`config.mk`:
```
export PLATFORM = asap7
export DESIGN_NAME = param_shift_reg
export DESIGN_NICKNAME = d
export VERILOG_FILES = /design/src/rtl/shift_pkg.sv /design/src/rtl/shift_step.sv /design/src/rtl/param_shift_reg.sv
export SDC_FILE = /design/constraint.sdc
export NUM_CORES = 1
export LEC_CHECK = 0
export BUFFER_PORTS_ARGS = -buffer_cell BUFx2_ASAP7_75t_R
export CAP_MARGIN = 25
export CORE_MARGIN = 1
export CORE_UTILIZATION = 40
export CORNER = BC
export DETAILED_ROUTE_END_ITERATION = 16
export PLACE_DENSITY = 0.67
export SLEW_MARGIN = 20
export SYNTH_ARGS = -nofsm -noshare
export SYNTH_HDL_FRONTEND = slang
export SYNTH_SLANG_ARGS = --single-unit
```
`constraint.sdc`:
```
# times in ps, capacitances in fF
create_clock -name clock -period 591 [get_ports clock]
set_clock_uncertainty 15 [all_clocks]
set_input_delay 29.55 -clock clock [delete_from_list [all_inputs] [get_ports clock]]
set_output_delay 29.55 -clock clock [all_outputs]
set_load 2 [all_outputs]
```
`src/rtl/shift_pkg.sv`:
```
// Shared definitions for the parametrised shift register.
// Provides the 3-bit operation encoding, the shift-engine state enum and a
// helper that identifies operations usable by the multi-step engine.
package shift_pkg;

  localparam int unsigned MODE_W = 3;

  typedef logic [MODE_W-1:0] mode_t;

  localparam mode_t MODE_HOLD = 3'b000;
  localparam mode_t MODE_LOAD = 3'b001;
  localparam mode_t MODE_SHL  = 3'b010;
  localparam mode_t MODE_SHR  = 3'b011;
  localparam mode_t MODE_ASR  = 3'b100;
  localparam mode_t MODE_ROL  = 3'b101;
  localparam mode_t MODE_ROR  = 3'b110;
  localparam mode_t MODE_RSVD = 3'b111;

  typedef enum logic [1:0] {
    ST_IDLE  = 2'b00,
    ST_SHIFT = 2'b01,
    ST_DONE  = 2'b10
  } state_t;

  // True for the shift/rotate operations (010..110) the engine can repeat.
  function automatic logic is_shift_mode(input mode_t m);
    return (m >= MODE_SHL) && (m <= MODE_ROR);
  endfunction

endpackage

```
`src/rtl/shift_step.sv`:
```
// One-step shift/rotate network, purely combinational.
// Ports:
//   q        current register value
//   op       operation select (shift_pkg encoding)
//   ser_in_l fill bit entering at the MSB for logical shift right
//   ser_in_r fill bit entering at the LSB for shift left
//   next_q   register value after applying op once
// Hold, load and the reserved code pass q through; the parallel load is
// handled by the owning register.
module shift_step
  import shift_pkg::*;
#(
  parameter int unsigned WIDTH = 8
) (
  input  logic [WIDTH-1:0] q,
  input  mode_t            op,
  input  logic             ser_in_l,
  input  logic             ser_in_r,
  output logic [WIDTH-1:0] next_q
);

  always_comb begin
    next_q = q;
    unique case (op)
      MODE_SHL: next_q = {q[WIDTH-2:0], ser_in_r};
      MODE_SHR: next_q = {ser_in_l, q[WIDTH-1:1]};
      MODE_ASR: next_q = {q[WIDTH-1], q[WIDTH-1:1]};
      MODE_ROL: next_q = {q[WIDTH-2:0], q[WIDTH-1]};
      MODE_ROR: next_q = {q[0], q[WIDTH-1:1]};
      default:  next_q = q;
    endcase
  end

endmodule

```
`src/rtl/param_shift_reg.sv`:
```
// WIDTH-bit operand/result register with synchronous clear/preset, parallel
// load, single-step shift/rotate and a multi-cycle "shift by N" engine.
// Ports:
//   clock      rising-edge clock
//   reset      synchronous active-high reset, highest priority
//   clear      synchronous active-low, forces q to all-0 and aborts
//   preset     synchronous active-low, forces q to all-1 and aborts
//   en         enables single-step ops and start acceptance (IDLE only)
//   mode       operation select (shift_pkg encoding)
//   d          parallel load data
//   ser_in_l   MSB fill bit for logical shift right
//   ser_in_r   LSB fill bit for shift left
//   start      request a multi-step shift of `amount` steps
//   amount     step count for start (0..2^AMT_W-1)
//   q          register contents
//   ser_out_l  q[WIDTH-1], combinational
//   ser_out_r  q[0], combinational
//   busy       registered, high while further steps remain
//   done       registered, one-cycle pulse after the final step
module param_shift_reg
  import shift_pkg::*;
#(
  parameter int unsigned WIDTH = 8,
  parameter int unsigned AMT_W = $clog2(WIDTH) + 1
) (
  input  logic             clock,
  input  logic             reset,
  input  logic             clear,
  input  logic             preset,
  input  logic             en,
  input  mode_t            mode,
  input  logic [WIDTH-1:0] d,
  input  logic             ser_in_l,
  input  logic             ser_in_r,
  input  logic             start,
  input  logic [AMT_W-1:0] amount,
  output logic [WIDTH-1:0] q,
  output logic             ser_out_l,
  output logic             ser_out_r,
  output logic             busy,
  output logic             done
);

  state_t           state;
  mode_t            op_r;
  logic [AMT_W-1:0] cnt;
  mode_t            step_op;
  logic [WIDTH-1:0] step_q;

  // A single step network serves both paths: the latched op while the
  // engine runs, the live mode otherwise.
  assign step_op = (state == ST_SHIFT) ? op_r : mode;

  shift_step #(
    .WIDTH (WIDTH)
  ) u_step (
    .q        (q),
    .op       (step_op),
    .ser_in_l (ser_in_l),
    .ser_in_r (ser_in_r),
    .next_q   (step_q)
  );

  assign ser_out_l = q[WIDTH-1];
  assign ser_out_r = q[0];

  // Register, engine state and handshake outputs.
  always_ff @(posedge clock) begin
    if (reset) begin
      q     <= '0;
      state <= ST_IDLE;
      op_r  <= MODE_HOLD;
      cnt   <= '0;
      busy  <= 1'b0;
      done  <= 1'b0;
    end else if (!clear) begin
      q     <= '0;
      state <= ST_IDLE;
      cnt   <= '0;
      busy  <= 1'b0;
      done  <= 1'b0;
    end else if (!preset) begin
      q     <= '1;
      state <= ST_IDLE;
      cnt   <= '0;
      busy  <= 1'b0;
      done  <= 1'b0;
    end else begin
      unique case (state)
        ST_IDLE: begin
          busy <= 1'b0;
          done <= 1'b0;
          if (en) begin
            if (start && is_shift_mode(mode)) begin
              op_r <= mode;
              if (amount == '0) begin
                // Zero-length request: no step, just the completion pulse.
                cnt   <= '0;
                state <= ST_DONE;
                done  <= 1'b1;
              end else begin
                // First step lands on the accepting edge.
                q   <= step_q;
                cnt <= amount - AMT_W'(1);
                if (amount == AMT_W'(1)) begin
                  state <= ST_DONE;
                  done  <= 1'b1;
                end else begin
                  state <= ST_SHIFT;
                  busy  <= 1'b1;
                end
              end
            end else if (mode == MODE_LOAD) begin
              q <= d;
            end else begin
              q <= step_q;
            end
          end
        end

        ST_SHIFT: begin
          q   <= step_q;
          cnt <= cnt - AMT_W'(1);
          // cnt holds the steps still owed; 1 means this edge is the last.
          if (cnt == AMT_W'(1)) begin
            state <= ST_DONE;
            busy  <= 1'b0;
            done  <= 1'b1;
          end
        end

        ST_DONE: begin
          state <= ST_IDLE;
          busy  <= 1'b0;
          done  <= 1'b0;
        end

        default: begin
          state <= ST_IDLE;
          busy  <= 1'b0;
          done  <= 1'b0;
        end
      endcase
    end
  end

endmodule

```
* Word level (Yosys, flattened, before mapping) *
Cells that the tools add are included.
W data, S select, Z words.

word-level totals
  register bits = 19
  input port bits = 23
  output and inout bits = 12

cells by class
  add/subtract/negate cells = 2
  magnitude comparators = 2
  equal/unequal tests = 15
  muxes and demuxes = 30
  bitwise gates (word level) = 2
  reduce and logical (&&, ||, !) cells = 11

operators with widths
  cell                   number
  $mux W8                5
  $pmux W8 S5            1
  $pmux W8 S2            1
  $mux W4                3
  $mux W1                10
  $mux W2                5
  $eq A3 B3 Y1 const B   3
  $reduce_and A3 Y1      3
  $eq A4 B1 Y1 const B   2
  $pmux W4 S2            1
  $sub A4 B1 Y4 const B  2
  $eq A3 B2 Y1 const B   2
  $reduce_and A5 Y1      1
  $logic_not A4 Y1       1
  $ne A2 B2 Y1 const B   2
  $ne A4 B4 Y1 const B   1
  $pmux W1 S2            2
  $pmux W2 S2            1
  $eq A3 B1 Y1 const B   1
  $ge A3 B2 Y1 const B   1
  $le A3 B3 Y1 const B   1
  $mux W3                1
  $ne A3 B1 Y1 const B   1
  $ne A3 B3 Y1 const B   1
  8 further kinds        10

* Longest topological paths before layout *
Gate-level depths: netlist of run 1.

  depth in word-level cells = 9
  depth in mapped cells = 8
  mapped depth without buffers = 6

* By module *
Synthesis of run 1 repeated with hierarchy kept, for this count alone.

second synthesis, totals
  cells, all modules = 241
  area total of the unflattened synthesis = 28.300 um^2

by module, submodules not included
  module           instances  cells an instance  area each (um^2)  sequential area each (um^2)
  param_shift_reg  1          170                21.112            5.540
  shift_step       1          71                 7.188             0.000

* Worst setup path after synthesis of run 1 *
No wires, ideal clock.

  path type = register -> register
  from = register state[0]
  to = register q[0]
  setup time = 10.1 ps
  arrival = 186.6 ps
  path slack = 379.3 ps
  stages on the path, launching flop included = 8
  path buffers = 1
  path through = DFFHQNx1 > INVx3 > AOI211x1 > AO221x1 > BUFx6f > AO21x1 > AO221x1 > OA211x2

between the ends
  cells in the longest elaborated chain, start to end = 9

ends and longest elaborated chain
  item                                                 RTL line                                       RTL
  from (decl)                                          param_shift_reg.sv:44                          state_t state;
  from (signal assigned)                               param_shift_reg.sv:71                          state <= ST_IDLE;
  from (signal assigned)                               param_shift_reg.sv:78                          state <= ST_IDLE;
  from (signal assigned)                               param_shift_reg.sv:84                          state <= ST_IDLE;
  $eq A2 B1 Y1                                         param_shift_reg.sv:52, param_shift_reg.sv:89
  $mux W3                                              param_shift_reg.sv:52                          assign step_op = (state == ST_SHIFT) ? op_r : mode;
  $eq A3 B3 Y1 / $eq A3 B2 Y1 (equally long branches)  shift_step.sv:24                               unique case (op)
  $pmux W8 S5                                          shift_step.sv:24
  $mux W8, on equally long branches                    param_shift_reg.sv:113, param_shift_reg.sv:96
  $mux W8                                              param_shift_reg.sv:94                          if (start && is_shift_mode(mode)) begin
  $mux W8                                              param_shift_reg.sv:93                          if (en) begin
  $pmux W8 S2                                          param_shift_reg.sv:89                          unique case (state)
  $mux W8                                              param_shift_reg.sv:82                          end else if (!preset) begin
  to (signal assigned)                                 param_shift_reg.sv:103                         q <= step_q;
  to (signal assigned)                                 param_shift_reg.sv:116                         q <= step_q;
  to (signal assigned)                                 param_shift_reg.sv:122                         q <= step_q;
  to (decl)                                            param_shift_reg.sv:37                          output logic [WIDTH-1:0] q,

Several ways; a longest one is shown, not always the timed one. The select of a mux whose other input is x is not followed.
A chain may end at the register's enable or synchronous reset.

* Worst setup path after layout of run 1 *
Ends and elaborated chain as after synthesis.

==> results of run 1 <==
## worst paths after layout
kind              cells past startpoint                  start  slack (ps)              endpoint
hold reg to reg                       1    cnt[3]$_SDFFE_PP0P_          32   cnt[3]$_SDFFE_PP0P_
setup / recovery                      6  state[0]$_SDFFE_PP0P_         308     q[0]$_SDFFE_PP0P_
setup reg to reg                      6  state[0]$_SDFFE_PP0P_         308     q[0]$_SDFFE_PP0P_
hold / removal                        2                mode[0]           5  op_r[0]$_SDFFE_PP0P_
## cell usage after synthesis (all sizes together)
library cell and number:
INV 27, AO21 20, DFFHQN 19, BUF 15
AO221 12, NAND2 12, AOI21 11, AOI221 11
OR3 11, AND2 9, OA211 9, AND4 7
AND3 6, AO31 6, OA21 5, AOI211 4
NOR2 4, OR4 3, AO32 2, AOI22 2
AND5 1, OAI21 1, OR2 1, OR5 1
## per-layer routing
metal,up-vias,share of wire (%)
M5,0,2.7
M2,1090,43
M3,153,44
M1,811,-
M4,13,11
M6,0,0
M7,-,0
## registers in the layout, summed over array words and instances, names as in the netlist
register	count
op_r	3
cnt	4
done	1
q	8
state	2
busy	1
## power groups by stage
stage	sequential (mW)	combinational [mW]	clock [mW]
after global placement	0.0558	0.0360	0
after CTS	0.0539	0.0372	0.0259
after global routing	0.0541	0.0389	0.0269
after floorplan	0.0550	0.0285	0
final	0.0539	0.0372	0.0252
after detailed placement	0.0558	0.0361	0
## worst max-delay path: stages (launching register included)
cell and delay [ps]:
DFFHQNx1 74, INVx3 31, NAND2x1 30, AO221x1 59
AO21x1 26, AO221x1 22, OA211x2 25
## layout by cell type (no fill, tap or decap)
master,Yosys,final
AOI21x1,11,11
AO21x1,19,19
NAND2x1,12,12
INVx3,2,2
OR4x1,3,3
AOI22x1,2,2
OAI21x1,1,1
AND5x1,1,1
INVx1,25,25
AOI211x1,4,4
OR3x1,11,11
AND3x1,6,6
AO32x1,2,2
AO21x2,1,1
BUFx2,6,45
NOR2x1,4,4
DFFHQNx1,19,19
OR5x1,1,1
AO31x2,6,6
AO221x1,12,12
AND2x2,9,9
OR2x2,1,1
OA21x2,5,5
AND4x1,7,7
OA211x2,9,9
AOI221x1,11,11
## per-stage QoR
stage	power [mW]	hold slack (ps)	utilization (%)
2_1_floorplan	0.0836	22.4	-
3_3_place_gp	0.0918	31.2	46.4
3_5_place_dp	0.0919	30.5	46.4
4_1_cts	0.117	3.34	47.7
5_1_grt	0.120	3.46	47.7
6_report	0.116	4.62	47.7
## logic make-up after synthesis
group / Yosys count / share of synthesized area, %
AND/OR/NAND/NOR: 55 / 20.3
buffers and inverters: 42 / 11.2
AO/OA/AOI/OAI: 83 / 46.0
flip-flops: 19 / 22.5
## what timing repair did
action                                 in CTS  in global routing
resized for setup                           0                  0
hold buffers                                7                  0
endpoints found under the hold margin       7                  0
setup buffers                               0                  0
## cell type report
cell class | instances | area, µm²
clock buffer | 4 | 0.292
timing repair buffer | 41 | 2.99
sequential | 19 | 5.54
inverter | 27 | 1.24
multi-input combinational | 138 | 16.4
tap | 56 | 1.63
fill | 296 | 30.7
==> metrics.cfg, run 1 <==
[placement]
hpwl_um=392
dpl_cell_area_um2=27.3
portBuffers=34
placed_cells=274
place_congestion=0.507
post-place-ws_ps=307

[worst_setup_path]
path_class=flip-flop to flip-flop
arrival_ps=303
crit_fanout=15
worstSetupEndpointType=flip-flop
cp-start-kind=flip-flop
cp_data_required_time_ps=611

[global_routing]
grt_pass1_vias=1856
grt_pass1_wl_um=859
grt-ovfl-total=0
grtUsagem2_pct=16.7
grt_util_all_layers_pct=6.61
globalRoute.busiestLayer=M2
m3_usage_pct=11.8
use_m4_pct=1.66
grt_max_degree=18

[yosys]
ys_types=28
netlist_area_um2=24.7
ys_seq_area_share_pct=22.5
mappedNetlistNets=222
netlist_instances=199
ys_ff_latch=19
netlist_top_cells_area=DFFHQNx1 (22%), AOI221x1 (9.1%), AO221x1 (7.1%), AO21x1 (6.7%), AO31x2 (5.7%)
ys_warn_count=1
synth_top_area_share_pct=22.5
yosysTopAreaCell=DFFHQNx1
avgSynthCellArea_um2=0.124

[cells_and_area]
final_cells=285
syn_to_final_growth_pct=13.8
diodes=0
final_area_um2=28.1
drive_gt1_share_pct=34.1
num-nets-final=253

[clock_tree]
cts_made_buffers=3
cts_sinks=19
clockRootBuffer=BUFx2
h-tree-depth=1
cts_tree=built
clockBufferDepth=2
clk_pin_slew_ps=27
clk_latency_ps=35

[route]
drt_first_pass_iters=4
wl_m4_um=54
first_iter_violations=65
wl_m3_um=223
wire_per_inst_um=1.80
vias_per_cell=7.25
totalWireLength_um=512
wl_m2_um=220
postRouteAntennaNets=0
drc_errors=0
vias=2067

[floorplanning]
start_util_pct=41.9
die-area_um2=97.0
fp.dieH_um=9.85
ios=35
rows=28
die_x_um=9.85
core_um2=58.8

[flow_run]
cap_violations=0

[sta]
period_needed_ps=283
finalCritPeriodShare_pct=47.9
hold_violations=0
drv_slew=0
tns_ps=0
relSlewSlack_pct=68.5
final.setup.worst_slack_ps=308
fmax_ghz=3.53
setup_violations=0
rsz0062_at_grt=no
worst_slew_pin_slew_ps=101

[power_and_ir_drop]
p_int_mw=0.0782
p_clk_share_pct=21.7
power_switching_mw=0.0381
p_seq_share_pct=46.4
p_leak_nw=14.2
sw_frac_of_total_pct=32.7
ir_drop_v=0.000919
pwr-share-comb_pct=32.0
p_per_area_nw_per_um2=4140

[outcome]
status=completed

[min_path]
hp-class=primary input to flip-flop

(Power assumes the default switching activity.)
==> run 2: changes to the inputs <==
- ABC_AREA: default -> 1
- PLACE_DENSITY: 0.67 -> 0.69
- clock period: 591 -> 235 ps (I/O delays scaled with it)
==> run 2 against run 1 <==
Maximum frequency up 26%. Critical path depth up 4. Global-route usage down 0.098 points. Hold slack worse by 4.4 ps. Area after synthesis down 1.8%. Routed wire length down 4.9%. Sequential share of layout area down 2.4 points. Sequential cell count unchanged. Design area up 14%. Critical path type unchanged.
==> metrics.cfg, run 2 <==
[outcome]
status=completed

[floorplanning]
start_util_pct=41.5  ; -0.46 points
rows=28  ; unchanged
fp.dieH_um=9.78  ; -0.71%
core_um2=58.4  ; -0.69%
ios=35  ; unchanged
die-area_um2=95.6  ; -1.4%
die_x_um=9.78  ; -0.71%

[route]
totalWireLength_um=487  ; -4.9%
vias_per_cell=5.92  ; -18%
vias=2065  ; -0.097%
postRouteAntennaNets=0  ; unchanged
first_iter_violations=31  ; -52%
drt_first_pass_iters=3  ; -1
drc_errors=0  ; unchanged
wire_per_inst_um=1.40  ; -22%

[global_routing]
grt-ovfl-total=0  ; unchanged
grt_max_degree=11  ; -7
grt_pass1_wl_um=838  ; -2.4%
grt_util_all_layers_pct=6.51  ; -0.098 points
grt_pass1_vias=2017  ; +8.7%

[sta]
tns_ps=0  ; unchanged
hold_violations=0  ; unchanged
period_needed_ps=225  ; -58.4 ps
worst_slew_pin_slew_ps=78.4  ; -22.5 ps
finalCritPeriodShare_pct=95.7  ; +48 points
final.setup.worst_slack_ps=10.1  ; -298 ps
relSlewSlack_pct=75.5  ; +7.0 points
fmax_ghz=4.45  ; +26%
setup_violations=0  ; unchanged
rsz0062_at_grt=no
drv_slew=0  ; unchanged

[worst_setup_path]
worstSetupEndpointType=flip-flop
crit_fanout=7  ; -8
r2r-end=q[4]$_SDFFE_PP0P_
cp-start-kind=flip-flop
arrival_ps=236  ; -67 ps
rr_worst_depth=10  ; +4
r2r_start=state[1]$_SDFFE_PP0P_
cp_data_required_time_ps=246  ; -365 ps
path_class=flip-flop to flip-flop
ff2ff_setup_slack_ps=10  ; -298 ps

[cells_and_area]
fillers=322  ; +8.8%
largest_reg_flops=8  ; unchanged
reg.largest.list=q: 8 flops, cnt: 4 flops, op_r: 3 flops
layout_commonest_cell=BUFx2
syn_to_final_growth_pct=31.9
drive_gt1_share_pct=41.6  ; +7.6 points
largest-register=q
final_cell_mix=BUFx2 (77), INVx1 (33), OAI21x1 (29), AOI21x1 (21), NOR2x1 (20)
num-nets-final=317  ; +25%
diodes=0  ; unchanged

[yosys]
ys_types=23  ; -18%
netlist_instances=210  ; +5.5%
yosysTopAreaCell=DFFHQNx1
synthTopCellsByCount=INVx1 (33), OAI21x1 (29), AOI21x1 (21), NAND2x1 (20), NOR2x1 (20)
ys_warn_count=1  ; unchanged
yosysMostFrequentCell=INVx1
avgSynthCellArea_um2=0.115  ; -6.9%
synth_top_area_share_pct=22.9  ; +0.41 points
netlist_top_cells_area=DFFHQNx1 (23%), OAI21x1 (14%), AOI21x1 (10%), NAND2x1 (7.2%), NOR2x1 (7.2%)
mappedNetlistNets=233  ; +5.0%
synthArstFlopShare_pct=0  ; unchanged
netlist_area_um2=24.2  ; -1.8%
ys_ff_latch=19  ; unchanged
ys_seq_area_share_pct=22.9  ; +0.41 points
synth-main-ff-cell=DFFHQNx1

[clock_tree]
cts_made_buffers=3  ; unchanged
clk_latency_ps=34  ; about the same
clockRootBuffer=BUFx2
cts_sinks=19  ; unchanged
clk_pin_slew_ps=25  ; about the same
cts_tree=built
h-tree-depth=1  ; unchanged
clockBufferDepth=2  ; unchanged

[placement]
place_congestion=0.517  ; +2.1%
hpwl_um=381  ; -2.8%
portBuffers=34  ; unchanged
post-place-ws_ps=2.29  ; -305 ps

[power_and_ir_drop]
p_per_area_nw_per_um2=10100  ; +140%
ir_drop_v=0.00235  ; +160%
p_leak_nw=18.8  ; +33%

[flow_run]
cap_violations=0  ; unchanged

[min_path]
holdPathEnd=q[1]$_SDFFE_PP0P_
hold_start=d[1]
hold_depth=5  ; +3
hp-class=primary input to flip-flop

## run 2: worst max-delay path by stage
stage | start | end | cells past startpoint
6_report | state[1]$_SDFFE_PP0P_ | q[4]$_SDFFE_PP0P_ | 10
5_1_grt | state[0]$_SDFFE_PP0P_ | q[4]$_SDFFE_PP0P_ | 10
4_1_cts | state[0]$_SDFFE_PP0P_ | q[4]$_SDFFE_PP0P_ | 10
3_5_place_dp | state[0]$_SDFFE_PP0P_ | q[4]$_SDFFE_PP0P_ | 10
3_3_place_gp | state[0]$_SDFFE_PP0P_ | q[5]$_SDFFE_PP0P_ | 10
2_1_floorplan | state[1]$_SDFFE_PP0P_ | q[0]$_SDFFE_PP0P_ | 10
## run 2: routing by layer
layer	routed length, µm	share of wire [%]	up-vias	GRT usage [%]
M4	29	6.0	23	1.13
M6	0	0	0	0
M7	0	0	-	0
M2	193	40	1089	14.8
M1	-	-	863	-
M5	24	4.9	0	2.88
M3	239	49	90	12.8
## run 2: worst max-delay path: stages, from the launching register on
cell and delay (ps):
DFFHQNx1 45, BUFx6f 19, INVx6 8, OAI21x1 11
OAI21x1 17, BUFx3 23, NOR3x1 12, NOR2x1 29
OAI21x1 16, OAI21x1 10, AOI21x1 9
## run 2: cells by family after synthesis
| logic type | count (synthesis) | synth area share (%) |
|---|---|---|
| simple gates | 71 | 30.2 |
| flops | 19 | 22.9 |
| compound gates | 78 | 36.0 |
| buf+inv | 42 | 10.9 |
## run 2: repair_timing
| item | in CTS | in global routing |
|---|---|---|
| hold buffers | 38 | 1 |
| gates resized for setup | 0 | 1 |
| setup endpoints to repair | 0 | 6 |
| hold endpoints to repair | 18 | 1 |
| setup buffers | 0 | 1 |
## run 2: metrics by stage
stage | std cells | cell area (µm²) | util [%] | power [mW] | hold slack [ps]
floorplan | 210 | 24.2 | - | 0.223 | 1.39
global placement | 305 | 28.6 | 49.0 | 0.248 | 14.4
detailed placement | 305 | 28.6 | 49.0 | 0.249 | 14.7
CTS | 347 | 31.7 | 54.2 | 0.320 | 0.0666
global route | 349 | 31.9 | 54.7 | 0.332 | 1.13
finish | 349 | 31.9 | 54.7 | 0.322 | 0.213
## run 2: area by class of cell
class	count	area (µm²)	area share (%)
Clock buffer	4	0.292	0.913
Inverter	35	1.68	5.25
Multi-Input combinational cell	149	16.1	50.4
Sequential cell	19	5.54	17.4
Tap cell	56	1.63	5.11
Timing Repair Buffer	86	6.69	21.0
## run 2: where the power goes
part / switching, mW / leakage, nW / internal (mW)
registers: 0.00516 / 3.11 / 0.127
clock network: 0.0392 / 0.174 / 0.0228
logic: 0.0694 / 15.5 / 0.0587
==> run 3: changes to the inputs <==
- MAX_ROUTING_LAYER: default -> M5
==> run 3 against run 2 <==
Count of clock-buffer cells in the layout unchanged. Hold slack gained 0.075 ps. Global-route usage is 2.0 points higher. Combinational power about the same. Utilization unchanged. Setup slack worse by 0.43 ps. Maximum frequency fell by 0.19%. First-iteration DRC count is 26% lower. Critical path depth stayed put. Die area stayed put. Clock power grew 2%. Largest cell class unchanged.
==> metrics.cfg, run 3 (synthesis results as in run 2) <==
[sta]
rsz0062_at_grt=no
hold_violations=0  ; unchanged
tns_ps=0  ; unchanged
drv_slew=0  ; unchanged
whs_ps=0.288  ; +0.0749 ps
worst_slew_pin_slew_ps=76.1  ; -2.35 ps
fmax_ghz=4.44  ; -0.19%
final.setup.worst_slack_ps=9.69  ; -0.425 ps
finalCritPeriodShare_pct=95.9  ; +0.18 points
period_needed_ps=225  ; +0.425 ps
setup_violations=0  ; unchanged
relSlewSlack_pct=76.2  ; +0.73 points

[route]
drc_errors=0  ; unchanged
drt_first_pass_iters=4  ; +1
postRouteAntennaNets=0  ; unchanged
first_iter_violations=23  ; -26%
vias_per_cell=5.90  ; -0.34%
vias=2058  ; -0.34%
totalWireLength_um=488  ; +0.21%
wire_per_inst_um=1.40  ; +0.21%

[global_routing]
grt-ovfl-total=0  ; unchanged
grt_pass1_wl_um=846  ; +0.95%
grt_max_degree=11  ; unchanged
grt_pass1_vias=2011  ; -0.30%
grt_util_all_layers_pct=8.51  ; +2.0 points

[clock_tree]
clk_latency_ps=34  ; about the same
h-tree-depth=1  ; unchanged
clk_pin_slew_ps=25  ; about the same
cts_made_buffers=3  ; unchanged
cts_tree=built
clockRootBuffer=BUFx2
clockBufferDepth=2  ; unchanged
cts_sinks=19  ; unchanged

[worst_setup_path]
arrival_ps=236  ; about the same
path_class=flip-flop to flip-flop
cp_data_required_time_ps=246  ; about the same
cp-start-kind=flip-flop
worstSetupEndpointType=flip-flop
crit_fanout=7  ; unchanged

[floorplanning]
rows=28  ; unchanged
start_util_pct=41.5  ; unchanged
die-area_um2=95.6  ; unchanged
ios=35  ; unchanged
core_um2=58.4  ; unchanged
die_x_um=9.78  ; unchanged
fp.dieH_um=9.78  ; unchanged

[cells_and_area]
final_cell_mix=BUFx2 (77), INVx1 (33), OAI21x1 (29), AOI21x1 (21), NOR2x1 (20)
diodes=0  ; unchanged
syn_to_final_growth_pct=31.9  ; unchanged
reg.largest.list=q: 8 flops, cnt: 4 flops, op_r: 3 flops
largest_reg_flops=8  ; unchanged
layout_commonest_cell=BUFx2
num-nets-final=317  ; unchanged
drive_gt1_share_pct=41.6  ; unchanged
largest-register=q

[placement]
hpwl_um=382  ; +0.34%
post-place-ws_ps=3.37  ; +1.08 ps
place_congestion=0.568  ; +9.9%
portBuffers=34  ; unchanged

[power_and_ir_drop]
p_per_area_nw_per_um2=10100  ; +0.43%
p_leak_nw=18.8  ; about the same
ir_drop_v=0.00237  ; +1.1%

[outcome]
status=completed

[min_path]
hp-class=primary input to flip-flop

[flow_run]
cap_violations=0  ; unchanged

-- run 3: cell counts in the layout (fill, tap and decap cells not counted) --
No cell type changed its count.
-- run 3: timing repair --
action | in CTS | in global routing
hold endpoints to repair | 18 | 0
hold buffers | 39 | 0
gates resized for setup | 0 | 1
setup buffers | 0 | 1
setup endpoints to repair | 0 | 4
-- run 3: metrics by stage --
stage	power [mW]	instance area [µm²]	util, %	cells
6_report	0.323	31.9	54.7	349
5_1_grt	0.333	31.9	54.7	349
4_1_cts	0.322	31.7	54.3	348
3_5_place_dp	0.249	28.6	49.0	305
3_3_place_gp	0.248	28.6	49.0	305
2_1_floorplan	0.223	24.2	-	210
-- run 3: metal layers --
layer	global-route usage [%]	wire [µm]	up-vias
M7	-	0	-
M6	-	0	0
M5	2.66	23	0
M4	0.796	22	23
M3	13.6	244	83
M2	14.6	198	1089
M1	-	-	863
-- run 3: cell type report --
class	instances	area [µm²]
inverter	35	1.68
sequential	19	5.54
clock buffer	4	0.292
tap	56	1.63
fill	308	26.4
timing repair buffer	86	6.69
multi-input combinational	149	16.1
-- run 3: report_power, final --
group,internal [mW],switching (mW),total (mW)
registers,0.127,0.00518,0.132
logic,0.0588,0.0697,0.129
clock network,0.0228,0.0402,0.0631
-- run 3: worst max-delay path, cell delays in order (launching register included) --
cell and delay (ps):
DFFHQNx1 45, BUFx6f 19, INVx6 8, OAI21x1 11, OAI21x1 17, BUFx3 23, NOR3x1 12, NOR2x1 29
OAI21x1 17, OAI21x1 10, AOI21x1 9
-- run 3: path summary, 6_finish.rpt --
check / from / to / slack (ps) / depth (start not counted)
max: state[1]$_SDFFE_PP0P_ / q[2]$_SDFFE_PP0P_ / 10 / 10
min: d[7] / q[7]$_SDFFE_PP0P_ / 0.3 / 5
max reg2reg: state[1]$_SDFFE_PP0P_ / q[2]$_SDFFE_PP0P_ / 10 / 10
min reg2reg: busy$_SDFFE_PP0P_ / busy$_SDFFE_PP0P_ / 32 / 2
